## src/rtl/rgb_frame_sequencer.sv

```systemverilog
// rtl/rgb_frame_sequencer.sv - frame walker feeding a combinational RGB converter
//
// Purpose:
//   Walks an IMG_W x IMG_H frame that is stored as three planar memories.
//   For each pixel it issues one read, registers the R/G/B words into the
//   converter inputs, and captures the converter result. The result is then
//   presented on a valid/ready stream. Start, done and abort frame the sequence.
//
// Ports:
//   i_clk, i_rst        clock, synchronous active-high reset
//   i_start, i_abort    begin frame (IDLE only) / cancel frame (any non-IDLE)
//   o_busy, o_done      non-IDLE indicator / one-cycle end-of-frame pulse
//   o_mem_rd_en         read strobe shared by the three plane memories
//   o_mem_addr          pixel index y*IMG_W + x
//   i_mem_r/g/b         plane data, valid the cycle after o_mem_rd_en
//   o_conv_r/g/b        registered converter inputs
//   i_conv_out          combinational converter result
//   o_out_valid         output stream valid
//   i_out_ready         output stream ready
//   o_out_data          output stream data
//   o_pix_x, o_pix_y    coordinates of the pixel in flight
module rgb_frame_sequencer #(
  parameter int IMG_W = 500,
  parameter int IMG_H = 500,
  parameter int DW    = 32,
  parameter int AW    = 18
) (
  input  logic          i_clk,
  input  logic          i_rst,
  input  logic          i_start,
  input  logic          i_abort,
  output logic          o_busy,
  output logic          o_done,
  output logic          o_mem_rd_en,
  output logic [AW-1:0] o_mem_addr,
  input  logic [DW-1:0] i_mem_r,
  input  logic [DW-1:0] i_mem_g,
  input  logic [DW-1:0] i_mem_b,
  output logic [DW-1:0] o_conv_r,
  output logic [DW-1:0] o_conv_g,
  output logic [DW-1:0] o_conv_b,
  input  logic [DW-1:0] i_conv_out,
  output logic          o_out_valid,
  input  logic          i_out_ready,
  output logic [DW-1:0] o_out_data,
  output logic [15:0]   o_pix_x,
  output logic [15:0]   o_pix_y
);

  localparam int NPIX = IMG_W * IMG_H;

  typedef enum logic [2:0] {
    S_IDLE,
    S_READ,
    S_LOAD,
    S_CAPT,
    S_HOLD,
    S_DONE
  } state_t;

  state_t r_state;
  state_t w_state_nxt;

  logic          r_busy;
  logic          r_done;
  logic          r_rd_en;
  logic          r_valid;
  logic [AW-1:0] r_idx;
  logic [15:0]   r_x;
  logic [15:0]   r_y;
  logic [DW-1:0] r_conv_r;
  logic [DW-1:0] r_conv_g;
  logic [DW-1:0] r_conv_b;
  logic [DW-1:0] r_out_data;

  logic w_accept;
  logic w_last;
  logic w_row_end;
  logic w_frame_start;

  assign w_last    = (r_idx == AW'(NPIX - 1));
  assign w_row_end = (r_x == 16'(IMG_W - 1));

  // Next-state logic. Abort is evaluated ahead of the case so that it
  // overrides a handshake in HOLD: that pixel is never counted as accepted.
  always_comb begin
    w_state_nxt   = r_state;
    w_accept      = 1'b0;
    w_frame_start = 1'b0;
    if (r_state != S_IDLE && i_abort) begin
      w_state_nxt = S_IDLE;
    end else begin
      case (r_state)
        S_IDLE: begin
          if (i_start) begin
            w_state_nxt   = S_READ;
            w_frame_start = 1'b1;
          end
        end
        S_READ: w_state_nxt = S_LOAD;
        S_LOAD: w_state_nxt = S_CAPT;
        S_CAPT: w_state_nxt = S_HOLD;
        S_HOLD: begin
          if (i_out_ready) begin
            w_accept    = 1'b1;
            w_state_nxt = w_last ? S_DONE : S_READ;
          end
        end
        S_DONE: w_state_nxt = S_IDLE;
        default: w_state_nxt = S_IDLE;
      endcase
    end
  end

  always_ff @(posedge i_clk) begin
    if (i_rst) begin
      r_state <= S_IDLE;
    end else begin
      r_state <= w_state_nxt;
    end
  end

  // Status strobes are decoded from the next state so that they line up
  // with the state they describe while still coming straight from flops.
  always_ff @(posedge i_clk) begin
    if (i_rst) begin
      r_busy  <= 1'b0;
      r_done  <= 1'b0;
      r_rd_en <= 1'b0;
      r_valid <= 1'b0;
    end else begin
      r_busy  <= (w_state_nxt != S_IDLE);
      r_done  <= (w_state_nxt == S_DONE);
      r_rd_en <= (w_state_nxt == S_READ);
      r_valid <= (w_state_nxt == S_HOLD);
    end
  end

  // Pixel index and coordinates advance only on an accepted, non-final pixel
  // so that they keep describing the pixel in flight until it leaves.
  always_ff @(posedge i_clk) begin
    if (i_rst) begin
      r_idx <= '0;
      r_x   <= '0;
      r_y   <= '0;
    end else if (w_frame_start) begin
      r_idx <= '0;
      r_x   <= '0;
      r_y   <= '0;
    end else if (w_accept && !w_last) begin
      r_idx <= r_idx + AW'(1);
      if (w_row_end) begin
        r_x <= '0;
        r_y <= r_y + 16'd1;
      end else begin
        r_x <= r_x + 16'd1;
      end
    end
  end

  // Converter inputs and the captured result are loaded only in their own
  // state and hold otherwise.
  always_ff @(posedge i_clk) begin
    if (i_rst) begin
      r_conv_r   <= '0;
      r_conv_g   <= '0;
      r_conv_b   <= '0;
      r_out_data <= '0;
    end else begin
      if (r_state == S_LOAD) begin
        r_conv_r <= i_mem_r;
        r_conv_g <= i_mem_g;
        r_conv_b <= i_mem_b;
      end
      if (r_state == S_CAPT) begin
        r_out_data <= i_conv_out;
      end
    end
  end

  assign o_busy      = r_busy;
  assign o_done      = r_done;
  assign o_mem_rd_en = r_rd_en;
  assign o_mem_addr  = r_idx;
  assign o_conv_r    = r_conv_r;
  assign o_conv_g    = r_conv_g;
  assign o_conv_b    = r_conv_b;
  assign o_out_valid = r_valid;
  assign o_out_data  = r_out_data;
  assign o_pix_x     = r_x;
  assign o_pix_y     = r_y;

endmodule

```

## config.mk

```make
export PLATFORM = ihp-sg13g2
export DESIGN_NAME = rgb_frame_sequencer
export DESIGN_NICKNAME = d
export VERILOG_FILES = /design/src/rtl/rgb_frame_sequencer.sv
export SDC_FILE = /design/constraint.sdc
export NUM_CORES = 1
export LEC_CHECK = 0
export BUFFER_PORTS_ARGS = -buffer_cell sg13g2_buf_1
export CORE_MARGIN = 22
export CORE_UTILIZATION = 55
export DETAILED_ROUTE_END_ITERATION = 7
export PLACE_DENSITY = 0.89
export RECOVER_POWER = 25
export SLEW_MARGIN = 40
export SYNTH_ARGS = -nofsm -noshare
export SYNTH_HDL_FRONTEND = slang
export SYNTH_SLANG_ARGS = --single-unit
```

## constraint.sdc

```tcl
create_clock -name i_clk -period 2 [get_ports i_clk]
set_input_delay 0.4 -clock i_clk [delete_from_list [all_inputs] [get_ports i_clk]]
set_output_delay 0.4 -clock i_clk [all_outputs]
set_load 0.05 [all_outputs]
```

==> impl_metrics.toml, run 1 <==
[outcome]
status = "finished with violations"
violations = "max-fanout violations"

[global_routing]
grt_pass1_wl_um = 59800
grt_max_degree = 17
antenna_found_initial = 0
track_usage_pct = 11.8
grt_pass1_vias = 8000
grt-ovfl-total = 0

[die]
die_x_um = 211
die_h_um = 211
rows = 44
coreArea_um2 = 27800
start_util_pct = 55.5
die_area_um2 = 44700
ioPinCount = 315
nWellTaps = 0

[synthesis]
synth-seq-cells = 185
synthCells = 911
avgSynthCellArea_um2 = 16.9
synth_commonest_cells = "nand2_1, dfrbpq_1, a21oi_1"
netlist_area_um2 = 15400
yosysSeqAreaShare_pct = 58.8
synth_cell_types = 31
synth_flop_cell = "dfrbpq_1"
synth_top_area_cell = "dfrbpq_1"
synth_most_common_cell = "nand2_1"
synth_top_area_share_pct = 58.8
synth_warnings = 1
synth_area_leaders = "dfrbpq_1, nand2_1, a21oi_1"

[clock_network]
max-clock-path-buffers = 3
tritoncts = "done"
cts.clk_slew.worst_paths_ns = 0.03
h-tree-depth = 5
cts_root_buffer = "buf_8"
clkLatencyLatePin_ns = 0.37
hold_buffers = 0
cts_setup_buffers = 0
cts_resized = 0
numCtsBuffers = 49
clkSinkCount = 185

[critical_path]
worstPathCellList = "nor4_1, nand4_1, buf_1, nor2_2, buf_1, nor3_1, mux2_1"
r2r_slack_ns = 0.36
cp.required_ns = 2.25
max_stage_delay_ns = 0.28
arrival_ns = 1.89
cp-endpoint = "o_pix_y[9]"
crit_path_top_delay_cell = "nand4_1"
crit_top_cell = "buf_1"
ff2ff_path_depth = 7
cp-end-kind = "flip-flop"
reg2reg_from = "o_mem_addr[5]"
start_kind = "flip-flop"
path_class = "flip-flop to flip-flop"
crit_fanout = 8
r2r_end = "o_pix_y[9]"
crit_start = "o_mem_addr[5]"

[cells_and_area]
syn2layout_area_growth_pct = 33.9
fill_cells = 1234
fin_cells = 1484
fin_nets = 1612
seqCellArea_um2 = 9060
diodes = 0
fin_area_um2 = 20600
post-route-util_pct = 74.3
multi_input_area_um2 = 5690
drive_gt1_share_pct = 4.31

[sta]
final-hold-violation-count = 0
max_freq_mhz = 609
timing.final.crit_period_ns = 1.64
finalCritPeriodShare_pct = 82.1
worst_slack_ns = 0.359
whs_ns = 0.193
rsz0062_at_grt = "no"
setup_viol = 0
slew_headroom_pct = 82.9
tightest_slew_ns = 0.428
final.setup_skew_ns = 0.00593
finalMaxSlewViolations = 0
drv_fanout = 1
tns_ns = 0

[placement]
portBuffers = 314
dpl_cell_area_um2 = 19100
dp_hpwl_um = 31300
dp.cells = 1428
place_ws_ns = 0.322
place.gp.congestion = 0.639

[min_path]
min_path_type = "input pin to flip-flop"

[detailed_routing]
wl_per_cell_um = 26.9
drt_pass1_iterations = 4
wirelength_um = 39900
post_drt_via_cell_ratio = 5.51
drtIter0Drc = 464
ant_nets = 0
drc = 0
vias = 8180

[pwr]
p_per_area_nw_per_um2 = 437
ir_drop_v = 0.00514
leakagePower_nw = 558
power_mw = 9.03

[flow_run]
cap_violations = 0
[state kept, by name, summed over array words and instances, names as in the netlist]
register	count
o_conv_r	32
o_out_valid	1
o_mem_addr	18
o_pix_y	16
o_busy	1
r_state	3
o_mem_rd_en	1
o_out_data	32
o_conv_b	32
o_conv_g	32
o_done	1
o_pix_x	16
[per-layer routing]
layer / GRT usage (%) / up-vias / wire [um]
Metal4: 0.349 / 10 / 2110
Metal5: 0.148 / - / 233
Metal2: 32.3 / 3746 / 21600
Metal1: - / 4136 / -
Metal3: 16.3 / 288 / 16000
[layout make-up]
| cell class | instances | area share [%] |
|---|---|---|
| timing repair buffer | 401 | 14.1 |
| inverter | 16 | 0.422 |
| clock buffer | 49 | 7.28 |
| sequential | 185 | 43.9 |
| clock inverter | 7 | 0.185 |
| tie | 185 | 6.50 |
| multi-input combinational | 641 | 27.6 |
[worst max-delay path: cells and delay by family (launching register included)]
family | cells | cell delay, ns
buffers and inverters | 2 | 0.39
flip-flops | 1 | 0.22
AND/OR/NAND/NOR | 4 | 0.75
multiplexers | 1 | 0.15
[worst min-delay path by stage]
stage	cells past startpoint	startpoint	end	slack, ns
2_1_floorplan	2	r_state[1]	r_state[1]	0.35
3_3_place_gp	2	o_conv_g[22]	o_conv_g[22]	0.28
3_5_place_dp	2	o_conv_g[17]	o_conv_g[17]	0.29
4_1_cts	3	i_mem_g[12]	o_conv_g[12]	0.16
5_1_grt	3	i_mem_r[1]	o_conv_r[1]	0.17
6_report	3	i_mem_g[17]	o_conv_g[17]	0.19
[where the power goes]
group / internal [mW] / switching (mW)
clock: 2.38 / 1.15
combinational: 0.105 / 0.293
sequential: 5.09 / 0.0194
total: 7.57 / 1.46
[kinds of logic (layout without fill, tap and decap cells)]
group,after synthesis,after routing,synth area share (%)
AO/OA/AOI/OAI,184,184,10.9
XOR/XNOR,13,13,1.22
buffers and inverters,84,473,4.27
flip-flops,185,185,58.8
multiplexers,15,15,1.76
other,1,185,0.0471
AND/OR/NAND/NOR,429,429,23.0
[cells in the final DEF (no fill, tap or decap), types with 2 or more instances in the layout]
cell,n
nor3_1,13
buf_2,6
o21ai_1,27
a21oi_1,154
buf_1,395
nor2b_1,6
inv_1,23
nand3b_1,2
mux2_1,15
buf_8,33
or4_1,2
and2_1,20
and3_1,2
nor4_2,8
or2_1,3
nand2_1,275
nor4_1,7
xnor2_1,11
nand2b_1,2
tiehi,185
xor2_1,2
a21o_1,2
buf_16,16
or3_1,20
nand3_1,15
nand4_1,9
dfrbpq_1,185
nor2_1,43
Power figures use the tool's default switching activity.
==> run 2: changes to the inputs <==
CORE_UTILIZATION = 51   (was 55)
PLACE_DENSITY = 0.84   (was 0.89)
clock period = 1.6 ns   (was 2 ns; I/O delays follow)
==> impl_metrics.toml, run 2 (synthesized netlist as in run 1, its figures left out) <==
[outcome]
status = "finished with violations"
violations = "max-fanout violations"

[global_routing]
grt_pass1_wl_um = 58000
grt_max_degree = 17
grt-ovfl-total = 0
track_usage_pct = 10.8
grt_pass1_vias = 7941
antenna_found_initial = 0

[detailed_routing]
drtIter0Drc = 363
wl_metal4_um = 1780
wirelength_um = 38600
wl_metal2_um = 20600
wl_per_cell_um = 25.7
ant_nets = 0
wl_metal3_um = 16200
drt_pass1_iterations = 5
drc = 0
vias = 7927
post_drt_via_cell_ratio = 5.28

[sta]
finalCritPeriodShare_pct = 93.9
final-hold-violation-count = 0
drv_fanout = 1
tightest_slew_ns = 0.321
final.setup_skew_ns = 0.00639
slew_headroom_pct = 87.2
max_freq_mhz = 665
setup_viol = 0
timing.final.crit_period_ns = 1.50
finalMaxSlewViolations = 0

[clock_network]
numCtsBuffers = 49
cts_root_buffer = "buf_8"
max-clock-path-buffers = 3
clkSinkCount = 185
tritoncts = "done"
h-tree-depth = 5
cts.clk_slew.worst_paths_ns = 0.03
hold_buffers = 0
clkLatencyLatePin_ns = 0.37

[min_path]
min_path_type = "input pin to flip-flop"

[placement]
dp.cells = 1443
dp_hpwl_um = 31500
place.gp.congestion = 0.626
dpl_cell_area_um2 = 19300
portBuffers = 314

[pwr]
ir_drop_v = 0.0307
leakagePower_nw = 651
p_per_area_nw_per_um2 = 542

[cells_and_area]
drive_gt1_share_pct = 4.66
final_common_cell = "buf_1"
fin_nets = 1630
syn2layout_area_growth_pct = 35.1
diodes = 0
layout_common_cells = "buf_1, nand2_1, dfrbpq_1, tiehi, a21oi_1"
fin_area_um2 = 20800
multi_input_area_um2 = 5690
seqCellArea_um2 = 9060
fill_cells = 1422
fin_cells = 1502

[critical_path]
path_class = "flip-flop to flip-flop"
crit_fanout = 7
start_kind = "flip-flop"
cp-end-kind = "flip-flop"
arrival_ns = 1.75
cp.required_ns = 1.84

[die]
ioPinCount = 315
coreArea_um2 = 29600
rows = 45
die_area_um2 = 47500
die_h_um = 218
start_util_pct = 52.2
nWellTaps = 0
die_x_um = 218

[flow_run]
cap_violations = 0
-- run 2: cell count changes in the layout (fill, tap and decap cells not counted), sizes merged --
cell	change
buf	+18
-- run 2: area by class of cell --
| type | count | share of cell area, % |
|---|---|---|
| sequential | 185 | 43.5 |
| multi-input combinational | 641 | 27.3 |
| timing repair buffer | 419 | 14.9 |
| clock buffer | 49 | 7.22 |
| tie | 185 | 6.44 |
| inverter | 16 | 0.418 |
| clock inverter | 7 | 0.183 |
-- run 2: layer usage --
metal | GRT usage (%) | part of all wire (%) | up-vias
Metal5 | 0 | 0 | -
Metal4 | 0.791 | 4.6 | 0
Metal3 | 15.7 | 42 | 200
Metal2 | 28.0 | 54 | 3556
Metal1 | - | - | 4171
-- run 2: final timing paths --
kind,end,from,cells past startpoint,slack [ns]
min reg2reg,o_conv_g[7],o_conv_g[7],2,0.29
max,o_pix_y[12],o_pix_x[11],7,0.1
min,o_out_data[31],i_conv_out[31],3,0.11
max reg2reg,o_pix_y[12],o_pix_x[11],7,0.1
-- run 2: repair_timing --
item                       in CTS  in global routing
resized for setup               1                  1
setup endpoints to repair       1                  8
setup buffers                   0                  3
pin swaps                       0                  4
-- run 2: worst max-delay path, stage by stage (launching register included) --
cell and delay (ns):
dfrbpq_1 0.21, or4_1 0.24, nor4_2 0.15, nand4_1 0.15, buf_2 0.15, buf_2 0.13, nor4_2 0.15, mux2_1 0.22
-- run 2: power breakdown --
group          internal [mW]  switching (mW)
clock network           2.98            1.44
logic                  0.140           0.364
registers               6.36          0.0218
total                   9.48            1.82
-- run 2: stage by stage --
step / power [mW] / hold WS (ns) / setup WS (ns) / util (%) / setup TNS (ns)
floorplan: 6.73 / 0.352 / 0.156 / - / 0
global placement: 6.91 / 0.282 / 0.0977 / 65.2 / 0
detailed placement: 6.92 / 0.288 / 0.0740 / 65.2 / 0
CTS: 11.3 / 0.0806 / 0.0308 / 70.4 / 0
global route: 11.6 / 0.0795 / -0.0188 / 70.5 / -0.0687
finish: 11.3 / 0.114 / 0.0972 / 70.5 / 0
==> run 3: changes to the inputs <==
CELL_PAD_IN_SITES_DETAIL_PLACEMENT = 1   (was default)
CELL_PAD_IN_SITES_GLOBAL_PLACEMENT = 1   (was default)
CORE_UTILIZATION = 40   (was 51)
==> impl_metrics.toml, run 3 (synthesized netlist as in run 1, its figures left out) <==
[sta]
setup_viol = 0
worst_slack_ns = 0.0926
slew_headroom_pct = 85.4
finalMaxSlewViolations = 0
timing.final.crit_period_ns = 1.51
drv_fanout = 1
finalCritPeriodShare_pct = 94.2
tns_ns = 0
final-hold-violation-count = 0
max_freq_mhz = 663
tightest_slew_ns = 0.367
final.setup_skew_ns = 0.00749

[min_path]
worstHoldStart = "i_mem_b[30]"
hold_path_depth = 3
min_to = "o_conv_b[30]"
min_path_type = "input pin to flip-flop"

[global_routing]
antenna_found_initial = 0
grt_max_degree = 17
grt_pass1_vias = 8369
grt-ovfl-total = 0
track_usage_pct = 9.79
grt_pass1_wl_um = 64300

[critical_path]
cp-end-kind = "flip-flop"
start_kind = "flip-flop"
ff2ff_path_depth = 7
cp.required_ns = 1.86
crit_fanout = 6
arrival_ns = 1.76
r2r_slack_ns = 0.09
r2r_end = "o_pix_y[14]"
path_class = "flip-flop to flip-flop"
reg2reg_from = "o_pix_x[12]"

[detailed_routing]
wl_metal2_um = 23800
wl_per_cell_um = 28.4
post_drt_via_cell_ratio = 5.16
wl_metal3_um = 18700
drt_pass1_iterations = 4
drtIter0Drc = 346
wl_metal4_um = 603
ant_nets = 0
wirelength_um = 43000
drc = 0
vias = 7809

[cells_and_area]
fill_cells = 2687
diodes = 0
fin_nets = 1640
final_common_cell = "buf_1"
post-route-util_pct = 55.3
multi_input_area_um2 = 5690
seqCellArea_um2 = 9060
drive_gt1_share_pct = 4.56
layout_common_cells = "buf_1, nand2_1, dfrbpq_1, tiehi, a21oi_1"
syn2layout_area_growth_pct = 35.4

[die]
nWellTaps = 0
die_x_um = 240
start_util_pct = 40.8
die_h_um = 240
die_area_um2 = 57800
ioPinCount = 315
coreArea_um2 = 37800
rows = 51

[placement]
portBuffers = 314
place_ws_ns = 0.0803
dp_hpwl_um = 35000
place.gp.congestion = 0.630

[clock_network]
tritoncts = "done"
clkLatencyLatePin_ns = 0.38
cts_root_buffer = "buf_8"
hold_buffers = 0
numCtsBuffers = 49
h-tree-depth = 5
cts.clk_slew.worst_paths_ns = 0.03
max-clock-path-buffers = 3
clkSinkCount = 185

[flow_run]
cap_violations = 0

[pwr]
leakagePower_nw = 982
power_mw = 11.4
p_per_area_nw_per_um2 = 544
ir_drop_v = 0.0218

[outcome]
violations = "max-fanout violations"
status = "finished with violations"
## run 3: cell types whose count changed in the layout (fill, tap and decap cells not counted), sizes merged
cell  previous run  this run
buf            468       478
## run 3: timing repair
item                       4_1_cts  5_1_grt
setup endpoints to repair        0       13
resized for setup                0        0
setup buffers                    0        5
## run 3: worst max path at each step
stage | slack (ns) | depth (start not counted) | start | endpoint
after floorplan | 0.16 | 7 | o_pix_x[11] | o_pix_y[13]
after global placement | 0.14 | 8 | i_out_ready | o_pix_x[8]
after detailed placement | 0.08 | 7 | i_abort | o_mem_addr[16]
after CTS | 0.1 | 7 | o_pix_x[6] | o_pix_y[14]
after global routing | -0.02 | 7 | o_mem_addr[6] | o_pix_x[8]
final | 0.09 | 7 | o_pix_x[12] | o_pix_y[14]
## run 3: cell type report
class                   instances  share of cell area (%)
flip-flops and latches        185                    43.4
multi-input cells             641                    27.3
repair buffers                429                    15.1
clock buffers                  49                    7.20
tie cells                     185                    6.43
inverters                      16                   0.417
clock inverters                 7                   0.182
## run 3: where the power goes
group | total, mW | internal, mW | switching, mW
Sequential | 6.38 | 6.36 | 0.0215
Combinational | 0.511 | 0.135 | 0.376
Clock | 4.47 | 2.98 | 1.49
Total | 11.4 | 9.47 | 1.89
## run 3: metal layers
metal   up-vias  global-route usage, %  part of all wire, %
Metal4        0                  0.166                  1.4
Metal1     4186                      -                    -
Metal3       78                   15.1                   43
Metal2     3545                   25.0                   55
Metal5        -                      0                    0
## run 3: per-stage QoR
stage	hold WS (ns)	instance area [um2]	cells
after global placement	0.284	19300	1451
final	0.107	20900	1512
after global routing	0.0870	20900	1512
after CTS	0.0780	20900	1507
after floorplan	0.352	16800	1095
after detailed placement	0.287	19300	1451
## run 3: critical path: stages (launching register included)
cell and delay (ns):
dfrbpq_1 0.21, or4_1 0.23, nor4_2 0.18, nand4_1 0.13, buf_1 0.16, buf_4 0.13, nor4_2 0.16, mux2_1 0.19
